[config.mk]
export PLATFORM = asap7
export DESIGN_NAME = key_conditioner
export DESIGN_NICKNAME = d
export VERILOG_FILES = /design/src/rtl/key_pkg.sv /design/src/rtl/key_debounce_ch.sv /design/src/rtl/key_conditioner.sv
export SDC_FILE = /design/constraint.sdc
export NUM_CORES = 1
export LEC_CHECK = 0
export ABC_AREA = 0
export BUFFER_PORTS_ARGS = -buffer_cell BUFx2_ASAP7_75t_R
export CELL_PAD_IN_SITES_DETAIL_PLACEMENT = 0
export CELL_PAD_IN_SITES_GLOBAL_PLACEMENT = 1
export CORE_UTILIZATION = 35
export CORNER = WC
export CTS_CLUSTER_DIAMETER = 10
export DETAILED_ROUTE_END_ITERATION = 7
export PLACE_DENSITY = 0.64
export REMOVE_ABC_BUFFERS = 1
export SLEW_MARGIN = 10
export SYNTH_ARGS = -nofsm -noshare
export SYNTH_HDL_FRONTEND = slang
export SYNTH_SLANG_ARGS = --single-unit
[constraint.sdc]
# times in ps, capacitances in fF
create_clock -name clk_100M -period 683 [get_ports clk_100M]
set_input_delay 68.3 -clock clk_100M [delete_from_list [all_inputs] [get_ports clk_100M]]
set_output_delay 68.3 -clock clk_100M [all_outputs]
set_load 10 [all_outputs]
[src/rtl/key_pkg.sv]
// key_pkg: shared repeat-FSM encodings and counter-width helper for key_conditioner
package key_pkg;
  typedef enum logic [1:0] {
    KEY_IDLE   = 2'd0,
    KEY_DELAY  = 2'd1,
    KEY_REPEAT = 2'd2
  } key_state_t;
  // bits needed to hold values 0..n
  function automatic int cnt_w(input int unsigned n);
    return (n < 1) ? 1 : $clog2(n + 1);
  endfunction
endpackage

[src/rtl/key_debounce_ch.sv]
// key_debounce_ch: one button channel - sync, debounce, press/release strobes, auto-repeat
//   clk   : system clock
//   rst_n : async active-low reset
//   raw   : raw button pin
//   level : debounced level, 1 = pressed
//   press, rel, rpt, pulse : registered single-cycle strobes
module key_debounce_ch
  import key_pkg::*;
#(
  parameter int unsigned DEBOUNCE_CYCLES = 1_000_000,
  parameter bit          REPEAT_EN       = 1'b1,
  parameter int unsigned REPEAT_DELAY    = 50_000_000,
  parameter int unsigned REPEAT_PERIOD   = 10_000_000,
  parameter bit          ACTIVE_LOW      = 1'b1
) (
  input  logic clk,
  input  logic rst_n,
  input  logic raw,
  output logic level,
  output logic press,
  output logic rel,
  output logic rpt,
  output logic pulse
);
  localparam int CW = cnt_w(DEBOUNCE_CYCLES);
  localparam int RW = cnt_w(REPEAT_DELAY > REPEAT_PERIOD ? REPEAT_DELAY : REPEAT_PERIOD);
  logic [1:0]    sync;
  logic [CW-1:0] cnt;
  logic [RW-1:0] rcnt;
  key_state_t    state;
  logic s, diff, hit, up, dn, r_term, r_hit;
  assign s      = sync[1] ^ ACTIVE_LOW;
  assign diff   = s != level;
  assign hit    = diff && cnt == CW'(DEBOUNCE_CYCLES - 1);
  assign up     = hit && !level;
  assign dn     = hit && level;
  assign r_term = (state == KEY_DELAY && rcnt == RW'(REPEAT_DELAY - 1)) ||
                  (state == KEY_REPEAT && rcnt == RW'(REPEAT_PERIOD - 1));
  // a coincident release suppresses the repeat strobe
  assign r_hit  = r_term && !dn;
  always_ff @(posedge clk or negedge rst_n) begin
    if (!rst_n) begin
      sync  <= {2{ACTIVE_LOW}};
      cnt   <= '0;
      level <= 1'b0;
      press <= 1'b0;
      rel   <= 1'b0;
      rpt   <= 1'b0;
      pulse <= 1'b0;
      state <= KEY_IDLE;
      rcnt  <= '0;
    end else begin
      sync  <= {sync[0], raw};
      cnt   <= (diff && !hit) ? cnt + 1'b1 : '0;
      level <= level ^ hit;
      press <= up;
      rel   <= dn;
      rpt   <= r_hit;
      pulse <= up || r_hit;
      if (dn) begin
        state <= KEY_IDLE;
        rcnt  <= '0;
      end else if (up) begin
        state <= REPEAT_EN ? KEY_DELAY : KEY_IDLE;
        rcnt  <= '0;
      end else if (state != KEY_IDLE) begin
        state <= r_term ? KEY_REPEAT : state;
        rcnt  <= r_term ? '0 : rcnt + 1'b1;
      end
    end
  end
endmodule

[src/rtl/key_conditioner.sv]
// key_conditioner: NUM_KEYS independent button conditioning channels
//   clk_100M : system clock
//   rst_n    : async active-low reset
//   btn_raw  : raw button pins
//   key_level/key_press/key_release/key_repeat/key_pulse : per-key outputs
module key_conditioner
  import key_pkg::*;
#(
  parameter int unsigned NUM_KEYS        = 4,
  parameter int unsigned DEBOUNCE_CYCLES = 1_000_000,
  parameter bit          REPEAT_EN       = 1'b1,
  parameter int unsigned REPEAT_DELAY    = 50_000_000,
  parameter int unsigned REPEAT_PERIOD   = 10_000_000,
  parameter bit          ACTIVE_LOW      = 1'b1
) (
  input  logic                clk_100M,
  input  logic                rst_n,
  input  logic [NUM_KEYS-1:0] btn_raw,
  output logic [NUM_KEYS-1:0] key_level,
  output logic [NUM_KEYS-1:0] key_press,
  output logic [NUM_KEYS-1:0] key_release,
  output logic [NUM_KEYS-1:0] key_repeat,
  output logic [NUM_KEYS-1:0] key_pulse
);
  for (genvar g = 0; g < NUM_KEYS; g++) begin : g_ch
    key_debounce_ch #(
      .DEBOUNCE_CYCLES(DEBOUNCE_CYCLES),
      .REPEAT_EN      (REPEAT_EN),
      .REPEAT_DELAY   (REPEAT_DELAY),
      .REPEAT_PERIOD  (REPEAT_PERIOD),
      .ACTIVE_LOW     (ACTIVE_LOW)
    ) u_ch (
      .clk  (clk_100M),
      .rst_n(rst_n),
      .raw  (btn_raw[g]),
      .level(key_level[g]),
      .press(key_press[g]),
      .rel  (key_release[g]),
      .rpt  (key_repeat[g]),
      .pulse(key_pulse[g])
    );
  end
endmodule
==> metrics.md, run 1 <==
| Metric | Value |
|---|---|
| Fraction of the mapped netlist area in compound gates | 6.13% |
| I/O Pins | 26 |
| Worst-path clk slew | 26 ps |
| Worst-Skew Late Latency | 121 ps |
| Post-synth ARST share | 100% |
| GRT Util Overall | 5.89% |
| Seq/Total Area, Yosys | 51.8% |
| Power per cell area | 2450 nW/um^2 |
| Vias in the first global route | 9161 |
| Static Leak | 1840 nW |
| Unrepaired setup endpoints after global routing | false |
| Largest net degree at the start of global routing | 39 |
| Period minus WS final | 635 ps |
| First-pass GRT wire length | 4.44 mm |
| Core area | 456 um^2 |
| Syn Inst Count | 1050 |
| M3 WL post-DR | 1.34 mm |
| Xor-xnor portion of the synthesized cell area | 7.37% |
| Post-synthesis adder-cell area fraction | 0% |
| Worst-Margin Slew | 229 ps |
| Seq cells post-synth | 220 |
| P&R area growth vs syn | 13.5% |
| Routability cong. | 0.539 |
| Crit Path Class | flip-flop to flip-flop |
| DPL Wire Length | 1.84 mm |
| Simple-gate area share of the yosys netlist | 29.7% |
| Post-route ant nets | 0 |
| Clock share of power | 57.0% |
| Ys Warns | 1 |
| Die height | 23.4 um |
| CTS buffer count | 16 |
| Maximum VDD drop | 2.04 mV |
| Synth Flop Type | DFFASRHQNx1 |
| Synth cell types | 28 |
| Crit path arrival time | 723 ps |
| Drt pass-1 iters | 5 |
| Reg2reg start | g_ch[3].u_ch.cnt[2] |
| Setup bufs post-CTS | 0 |
| # setup viols final | 0 |
| Max Cap Viol | 0 |
| Setup_tns | 0 ps |
| Int Power | 0.313 mW |
| NetSw | 0.133 mW |
| Most frequent cells in the layout | 220 x DFFASRHQNx1, 220 x TIEHIx1, 122 x AND3x1 |
| Worst r2r path cells | 7 |
| Chip width | 23.4 um |
| Sequential share of power | 37.9% |
| DRC Markers | 0 |
| Syn avg cell area | 0.153 um^2 |
| Drt wl/cell | 1.84 um |
| H-tree levels | 1 |
| Highest clock rate | 1570 MHz |
| Max Transition Viols Final | 0 |
| DR vias | 9843 |
| Clock tree buffer depth | 3 |
| Power Total | 0.448 mW |
| Slew HR | 28.3% |
| Net Sw Frac | 29.8% |
| Crit share post-route | 93.0% |
| Post-Syn Area | 161 um^2 |
| Proportion of layout cells with a drive suffix above 1 | 20.9% |
| Via density | 6.74 |
| Gr ovfl total | 0 |
| Combinational Power Share | 5.1% |
| Reg2reg end | g_ch[3].u_ch.cnt[17] |
| Area post-placement | 175 um^2 |
| Cts hold-fix bufs | 15 |
| CP Launch Type | flip-flop |
| CTS sink count | 220 |
| IO Port Bufs | 25 |
| Hold crit path type | input pin to async pin |
| M4 wire len | 128 um |
| R2r setup slk | 48 ps |
| Final Net Count | 1298 |
| DRT M2 WL | 1.16 mm |
| Status | finished, final reports clean |
| Non-Filler Instances | 1460 |
| Iteration-0 DRC Markers | 193 |
| Clk_skew | 11.9 ps |
| Largest family of logic cells by synthesized area | simple AND/OR/NAND/NOR gates |
| CTS tree | done |
| # diodes | 0 |
| Max FO, Critical Path | 5 |
| Cell area after layout | 183 um^2 |
| Cts repair resizes | 0 |
| # rows | 79 |
| Die area | 550 um^2 |
| Worst Path Required | 770 ps |
| Crit path capture type | flip-flop |
| Final wirelength | 2.68 mm |
| Cells after DPL | 1417 |
| Root Buffer | BUFx8 |
| Initial Util | 35.3% |
| Final Core Density | 40.0% |
| Fin. Hold Viols | 0 |
final cells by class:
class | instances | area [um^2]
flip-flops and latches | 220 | 83.4
well taps | 158 | 4.61
tie cells | 220 | 9.62
multi-input cells | 679 | 69.5
repair buffers | 56 | 4.34
inverters | 99 | 4.33
clock buffers | 20 | 5.57
fillers | 2177 | 273
clock inverters | 8 | 1.28
logic make-up after synthesis:
family	count (synthesis)
xor+xnor	74
flops	220
other cells	1
compound gates	87
buf+inv	150
simple gates	518
worst max-delay path, cell delays in order (launching register included):
cell and delay (ps):
DFFASRHQNx1 105, OR5x1 84, OR5x1 94, OR3x1 68
OR5x1 101, OR3x1 65, XOR2x2 56, AND2x2 28
worst max-delay path by stage:
stage / start / to
after floorplan: g_ch[3].u_ch.cnt[0] / g_ch[3].u_ch.cnt[17]
after global routing: g_ch[2].u_ch.cnt[1] / g_ch[2].u_ch.cnt[19]
after CTS: g_ch[3].u_ch.cnt[2] / g_ch[3].u_ch.cnt[17]
after global placement: g_ch[2].u_ch.cnt[1] / g_ch[2].u_ch.cnt[19]
after detailed placement: g_ch[3].u_ch.cnt[2] / g_ch[3].u_ch.cnt[17]
final: g_ch[3].u_ch.cnt[2] / g_ch[3].u_ch.cnt[17]
through the flow:
| step | hold WS (ps) | setup slack [ps] |
|---|---|---|
| final | 5.38 | 47.9 |
| after global routing | 6.58 | 35.7 |
| after CTS | 4.31 | 51.6 |
| after detailed placement | 68.9 | 57.0 |
| after global placement | 69.1 | 61.5 |
| after floorplan | 25.5 | 42.9 |
synth_stat cells (2+ instances only):
| master | number | share of area (%) |
|---|---|---|
| AND2x2 | 63 | 3.4 |
| AND3x1 | 122 | 6.6 |
| AND4x1 | 19 | 1.2 |
| AND5x1 | 10 | 0.72 |
| AO21x1 | 18 | 0.98 |
| AO31x2 | 2 | 0.29 |
| AO32x1 | 4 | 0.29 |
| AOI21x1 | 3 | 0.22 |
| BUFx2 | 51 | 2.3 |
| DFFASRHQNx1 | 220 | 52 |
| INVx1 | 99 | 2.7 |
| NAND2x1 | 74 | 4.0 |
| NAND3x1 | 2 | 0.20 |
| NOR2x1 | 53 | 2.9 |
| NOR3x1 | 9 | 0.90 |
| OA211x2 | 8 | 0.58 |
| OA21x2 | 6 | 0.38 |
| OAI21x1 | 43 | 3.1 |
| OR2x2 | 34 | 1.8 |
| OR3x1 | 80 | 4.3 |
| OR4x1 | 30 | 1.9 |
| OR5x1 | 22 | 1.6 |
| XNOR2x2 | 34 | 3.4 |
| XOR2x2 | 40 | 4.0 |
state kept, by name, indices dropped and copies added (netlist names):
signal / cells
g_ch.u_ch.cnt: 80
g_ch.u_ch.level: 4
g_ch.u_ch.press: 4
g_ch.u_ch.pulse: 4
g_ch.u_ch.rcnt: 104
g_ch.u_ch.rel: 4
g_ch.u_ch.rpt: 4
g_ch.u_ch.state: 8
g_ch.u_ch.sync: 8
power groups by stage:
stage	logic, mW	clock network, mW	registers, mW
after floorplan	0.0130	0	0.174
after global placement	0.0216	0	0.174
after detailed placement	0.0216	0	0.174
after CTS	0.0229	0.261	0.170
after global routing	0.0250	0.272	0.170
final	0.0229	0.256	0.170
per-layer routing:
layer | vias to the layer above | part of all wire, % | track usage (%)
M1 | 3788 | - | -
M2 | 5745 | 43 | 14.3
M3 | 267 | 50 | 12.1
M4 | 43 | 4.8 | 1.08
M5 | 0 | 2.0 | 1.21
M6 | 0 | 0 | 0
M7 | - | 0 | 0
Power figures use the tool's default switching activity.
==> run 2, diff against run 1 <==
PLACE_DENSITY = 0.66   (was 0.64)
clock period = 540 ps   (was 683 ps; I/O delays follow)
==> run 2 against run 1 <==
Effect of this change: critical path depth unchanged; wire length increased by 4.1%; sequential power increased by 26%; flip-flop and latch count unchanged; maximum frequency increased by 13%; total power increased by 21%; final cell count increased by 11%; worst hold slack improved by 7.4 ps; the run now ends with setup timing unresolved; die area unchanged; clock skew decreased by 2.2 ps; global-route usage increased by 0.17 points; sequential share of layout area decreased by 2.6 points; largest cell class unchanged.
==> metrics.md, run 2 (synthesized netlist as in run 1, its figures left out) <==
| Metric | Value |
|---|---|
| Fill cells | 2294 (+5.4%) |
| Worst-Margin Slew | 173 ps (-56.4 ps) |
| Worst-path clk slew | 21 ps (-5 ps) |
| Most frequent cells in the layout | 220 x DFFASRHQNx1, 220 x TIEHIx1, 195 x BUFx2 |
| IO Port Bufs | 25 (unchanged) |
| Worst-Skew Late Latency | 116 ps (-5 ps) |
| Crit path arrival time | 640 ps (-82 ps) |
| Drt pass-1 iters | 3 (-2) |
| Static Leak | 2100 nW (+14%) |
| I/O Pins | 26 (unchanged) |
| Crit path capture type | flip-flop |
| Power per cell area | 2810 nW/um^2 (+14%) |
| Worst Path Required | 620 ps (-150 ps) |
| DR vias | 10500 (+6.7%) |
| DPL Wire Length | 1.95 mm (+5.8%) |
| Root Buffer | BUFx8 |
| Period minus WS final | 560 ps (-74.8 ps) |
| Vias in the first global route | 9765 (+6.6%) |
| # diodes | 0 (unchanged) |
| Drt wl/cell | 1.73 um (-5.8%) |
| Maximum VDD drop | 2.06 mV (+1.1%) |
| CTS tree | done |
| Clk_skew | 9.68 ps (-2.19 ps) |
| Biggest register | g_ch.u_ch.rcnt |
| Crit share post-route | 104% (+11 points) |
| Chip width | 23.4 um (unchanged) |
| Via density | 6.51 (-3.4%) |
| Slew HR | 45.9% (+18 points) |
| R2r setup slk | -20 ps (-68 ps) |
| Gr ovfl total | 0 (unchanged) |
| Largest registers | g_ch.u_ch.rcnt: 104 flops, g_ch.u_ch.cnt: 80 flops |
| Post-route ant nets | 0 (unchanged) |
| Status | finished with violations |
| Max reg flops | 104 (unchanged) |
| First-pass GRT wire length | 4.60 mm (+3.6%) |
| Initial Util | 35.3% (unchanged) |
| Die area | 550 um^2 (unchanged) |
| CTS sink count | 220 (unchanged) |
| Routability cong. | 0.534 (-0.91%) |
| CP Launch Type | flip-flop |
| Failing checks | setup timing |
| Max Transition Viols Final | 0 (unchanged) |
| Worst Setup Slack, final | -20.3 ps (-68.2 ps) |
| P&R area growth vs syn | 20.4% |
| Hold crit path type | input pin to async pin |
| # setup viols final | 8 (+8) |
| Highest clock rate | 1780 MHz (+13%) |
| Top sig layer | M5 |
| Final wirelength | 2.79 mm (+4.1%) |
| Largest net degree at the start of global routing | 65 (+67%) |
| Cell area after layout | 194 um^2 (+6.1%) |
| Dpl ws | -35.0 ps (-92.0 ps) |
| M3 WL post-DR | 1.40 mm (+4.1%) |
| Iteration-0 DRC Markers | 215 (+11%) |
| DRC Markers | 0 (unchanged) |
| Proportion of layout cells with a drive suffix above 1 | 29.9% (+9.0 points) |
| Area post-placement | 185 um^2 (+5.8%) |
| Unrepaired setup endpoints after global routing | true |
| M4 wire len | 117 um (-8.6%) |
| DRT M2 WL | 1.21 mm (+5.1%) |
| Final Net Count | 1454 (+12%) |
| Die height | 23.4 um (unchanged) |
| GRT Util Overall | 6.05% (+0.17 points) |
| Fin. Hold Viols | 0 (unchanged) |
| Max Cap Viol | 0 (unchanged) |
| # rows | 79 (unchanged) |
| Crit Path Class | flip-flop to flip-flop |
| Max FO, Critical Path | 3 (-2) |
| Core area | 456 um^2 (unchanged) |
| Clock tree buffer depth | 3 (unchanged) |
| CTS buffer count | 15 (-1) |
| H-tree levels | 1 (unchanged) |
run 2: cell type report:
type	count	area, um^2	area share, %
repair buffers	213	16.3	8.42
clock buffers	22	5.41	2.79
well taps	158	4.61	2.38
tie cells	220	9.62	4.96
clock inverters	3	0.292	0.150
inverters	99	4.33	2.23
flip-flops and latches	220	83.4	43.0
multi-input cells	679	69.9	36.0
run 2: timing repair:
action,in CTS,in global routing
setup buffers,8,13
hold buffers,16,0
pin swaps,28,24
setup endpoints to repair,21,41
hold endpoints to repair,75,0
run 2: layer usage:
layer	vias to the layer above	GRT usage, %
M1	4097	-
M3	285	12.6
M2	6085	14.9
M5	0	1.12
M6	0	0
M7	-	0
M4	39	0.881
run 2: report_power, final:
group | total [mW] | internal [mW] | switching, mW
Sequential | 0.214 | 0.213 | 0.00116
Clock | 0.298 | 0.165 | 0.133
Combinational | 0.0323 | 0.00847 | 0.0222
Total | 0.544 | 0.386 | 0.157
run 2: worst paths after layout:
check | end | from | depth (start not counted)
worst max-delay path | g_ch[3].u_ch.cnt[17] | g_ch[3].u_ch.cnt[0] | 7
max in group asynchronous | g_ch[3].u_ch.rcnt[11] | rst_n | 5
worst min-delay path | g_ch[2].u_ch.sync[1] | rst_n | 4
worst max register to register | g_ch[3].u_ch.cnt[17] | g_ch[3].u_ch.cnt[0] | 7
min in group clk_100M | g_ch[2].u_ch.sync[0] | btn_raw[2] | 4
worst min register to register | g_ch[0].u_ch.sync[1] | g_ch[0].u_ch.sync[0] | 1
run 2: stage by stage:
step / utilization [%] / TNS [ps] / instances / power, mW / hold slack (ps)
floorplan: - / -2323 / 1218 / 0.236 / 11.2
global placement: 40.5 / -124 / 1553 / 0.248 / 61.2
detailed placement: 40.5 / -155 / 1553 / 0.248 / 61.3
CTS: 42.2 / -84.9 / 1602 / 0.551 / 8.80
global route: 42.5 / -244 / 1614 / 0.564 / 8.53
finish: 42.5 / -79.7 / 1614 / 0.544 / 12.8
run 2: worst max-delay path: stages, from the launching register on:
cell	delay, ps
DFFASRHQNx1	94
OR5x1	89
OR5x1	69
OR3x1	51
OR5x1	81
OR3x1	60
XOR2x2	54
AND2x2	28
==> run 3, diff against run 2 <==
PLACE_DENSITY = 0.69   (was 0.66)
SLEW_MARGIN = 20   (was 10)
==> run 3 against run 2 <==
Effect of this change: the flow still finishes with violations (setup timing); worst hold slack worse by 3.8 ps; critical endpoint is now g_ch[3].u_ch.rcnt[25]; worst setup slack worse by 0.39 ps; maximum frequency hardly changed; clock skew is 2.3 ps higher; critical path depth is 1 higher; flip-flop and latch count stayed put; sequential share of layout area is 0.11 points lower; total power is 2.7% higher.
==> metrics.md, run 3 (synthesized netlist as in run 1, its figures left out) <==
| Metric | Value |
|---|---|
| Critical Path Slowest Stage Cell | DFFASRHQNx1 |
| DRC Markers | 0 (unchanged) |
| DR vias | 10500 (-0.26%) |
| R2r setup slk | -21 ps (about the same) |
| Clock tree buffer depth | 3 (unchanged) |
| Final Net Count | 1450 (-0.28%) |
| Reg2reg end | g_ch[3].u_ch.rcnt[25] |
| Fill cells | 2281 (-0.57%) |
| Via density | 6.51 (about the same) |
| I/O Pins | 26 (unchanged) |
| H-tree levels | 1 (unchanged) |
| Slowest stage delay, CP | 93 ps (about the same) |
| Period minus WS final | 561 ps (+0.392 ps) |
| Power Total | 0.559 mW (+2.7%) |
| CTS sink count | 220 (unchanged) |
| Proportion of layout cells with a drive suffix above 1 | 29.4% (-0.47 points) |
| CTS tree | done |
| Worst-Margin Slew | 187 ps (+14.4 ps) |
| Drt wl/cell | 1.71 um (-1.3%) |
| Final wirelength | 2.75 mm (-1.5%) |
| CTS buffer count | 16 (+1) |
| Static Leak | 2120 nW (+0.69%) |
| Bufs and invs on worst path | 1 (+1) |
| GRT Util Overall | 5.99% (-0.065 points) |
| IO Port Bufs | 25 (unchanged) |
| Core area | 456 um^2 (unchanged) |
| DPL Wire Length | 1.95 mm (about the same) |
| Max reg flops | 104 (unchanged) |
| Crit path capture type | flip-flop |
| Max Cap Viol | 0 (unchanged) |
| Reg2reg start | g_ch[3].u_ch.cnt[0] |
| # setup viols final | 11 (+3) |
| Crit Path Class | flip-flop to flip-flop |
| Gr ovfl total | 0 (unchanged) |
| Drt pass-1 iters | 3 (unchanged) |
| Status | finished with violations |
| Cells after DPL | 1549 (-0.26%) |
| Largest registers | g_ch.u_ch.rcnt: 104 flops, g_ch.u_ch.cnt: 80 flops |
| Non-Filler Instances | 1610 (-0.25%) |
| Failing checks | setup timing |
| Hold crit path type | input pin to async pin |
| Largest net degree at the start of global routing | 62 (-4.6%) |
| Iteration-0 DRC Markers | 252 (+17%) |
| Unrepaired setup endpoints after global routing | true |
| CP Launch Type | flip-flop |
| Root Buffer | BUFx8 |
| Die area | 550 um^2 (unchanged) |
| Initial Util | 35.3% (unchanged) |
| Die height | 23.4 um (unchanged) |
| Crit share post-route | 104% (about the same) |
| Max FO, Critical Path | 6 (+3) |
| Worst Setup Slack, final | -20.7 ps (-0.392 ps) |
| Worst Path Required | 628 ps (+8 ps) |
| P&R area growth vs syn | 20.7% |
| Maximum VDD drop | 2.78 mV (+35%) |
| Crit path arrival time | 648 ps (+8 ps) |
| Power per cell area | 2880 nW/um^2 (+2.5%) |
| Delay-heaviest family, CP | simple AND/OR/NAND/NOR gates |
| Seq. cell area | 83.4 um^2 (unchanged) |
| Max Transition Viols Final | 0 (unchanged) |
| Final Core Density | 42.6% (+0.11 points) |
| # rows | 79 (unchanged) |
| Highest clock rate | 1780 MHz (about the same) |
| Biggest register | g_ch.u_ch.rcnt |
| Worst-Skew Late Latency | 120 ps (+5 ps) |
| # diodes | 0 (unchanged) |
| Most frequent cells in the layout | 220 x DFFASRHQNx1, 220 x TIEHIx1, 189 x BUFx2 |
| Clk_skew | 12.0 ps (+2.30 ps) |
| Routability cong. | 0.545 (+2.0%) |
| Area occupied by multi-input gates | 69.8 um^2 (-0.10%) |
| Fin. Hold Viols | 0 (unchanged) |
| Vias in the first global route | 9613 (-1.6%) |
| Critical path, cell by cell | OR5x1 -> BUFx3 -> OR2x2 -> OR4x1 -> AO21x2 -> OR5x1 -> XOR2x2 -> AND2x2 |
| Slew HR | 41.4% (-4.5 points) |
| Worst r2r path cells | 8 (+1) |
| Post-route ant nets | 0 (unchanged) |
| Worst-path clk slew | 21 ps (about the same) |
| First-pass GRT wire length | 4.54 mm (-1.2%) |
| Chip width | 23.4 um (unchanged) |
| Most frequent CP cell | OR5x1 |
-- run 3: tightest hold or removal path: cells and delay by family --
family | cells | cell delay, ps
buffers and inverters | 4 | 107
-- run 3: power breakdown --
group          internal (mW)  switching [mW]
sequential             0.213         0.00118
combinational        0.00802          0.0220
clock                  0.178           0.136
-- run 3: repair_timing --
action | in CTS | in global routing
hold buffers | 16 | 0
setup buffers | 8 | 12
hold endpoints to repair | 76 | 0
pin swaps | 27 | 33
endpoints found under the setup margin | 29 | 42
-- run 3: routing by layer --
metal / wire [um] / vias to the layer above / GRT usage, %
M1: - / 4089 / -
M2: 1170 / 6010 / 14.8
M3: 1390 / 347 / 12.3
M4: 147 / 33 / 1.20
M5: 48 / 0 / 0.906
M6: 0 / 0 / 0
M7: 0 / - / 0
-- run 3: area by class of cell --
type                    count  share of cell area [%]
flip-flops and latches    220                    42.9
multi-input cells         679                    35.9
repair buffers            208                    8.35
tie cells                 220                    4.95
clock buffers              22                    2.97
well taps                 158                    2.37
inverters                  99                    2.23
clock inverters             4                   0.315
-- run 3: metrics by stage --
stage / setup TNS [ps] / instance area, um^2 / hold WS [ps] / worst slack [ps]
detailed placement: -258 / 185 / 60.9 / -33.4
CTS: -116 / 193 / 6.07 / -26.2
global route: -393 / 194 / 5.62 / -34.4
finish: -98.3 / 194 / 8.94 / -20.7
global placement: -194 / 185 / 61.0 / -32.0
floorplan: -2323 / 167 / 11.2 / -100
-- run 3: worst max path at each step --
stage	start	to	cells past startpoint	slack, ps
after floorplan	g_ch[3].u_ch.cnt[0]	g_ch[3].u_ch.cnt[17]	7	-100
after global placement	g_ch[3].u_ch.cnt[0]	g_ch[3].u_ch.rcnt[25]	8	-32
after detailed placement	g_ch[3].u_ch.cnt[1]	g_ch[3].u_ch.rcnt[25]	8	-33
after CTS	g_ch[3].u_ch.cnt[3]	g_ch[3].u_ch.rcnt[25]	8	-26
after global routing	g_ch[3].u_ch.cnt[0]	g_ch[3].u_ch.rcnt[25]	8	-34
final	g_ch[3].u_ch.cnt[0]	g_ch[3].u_ch.rcnt[25]	8	-21
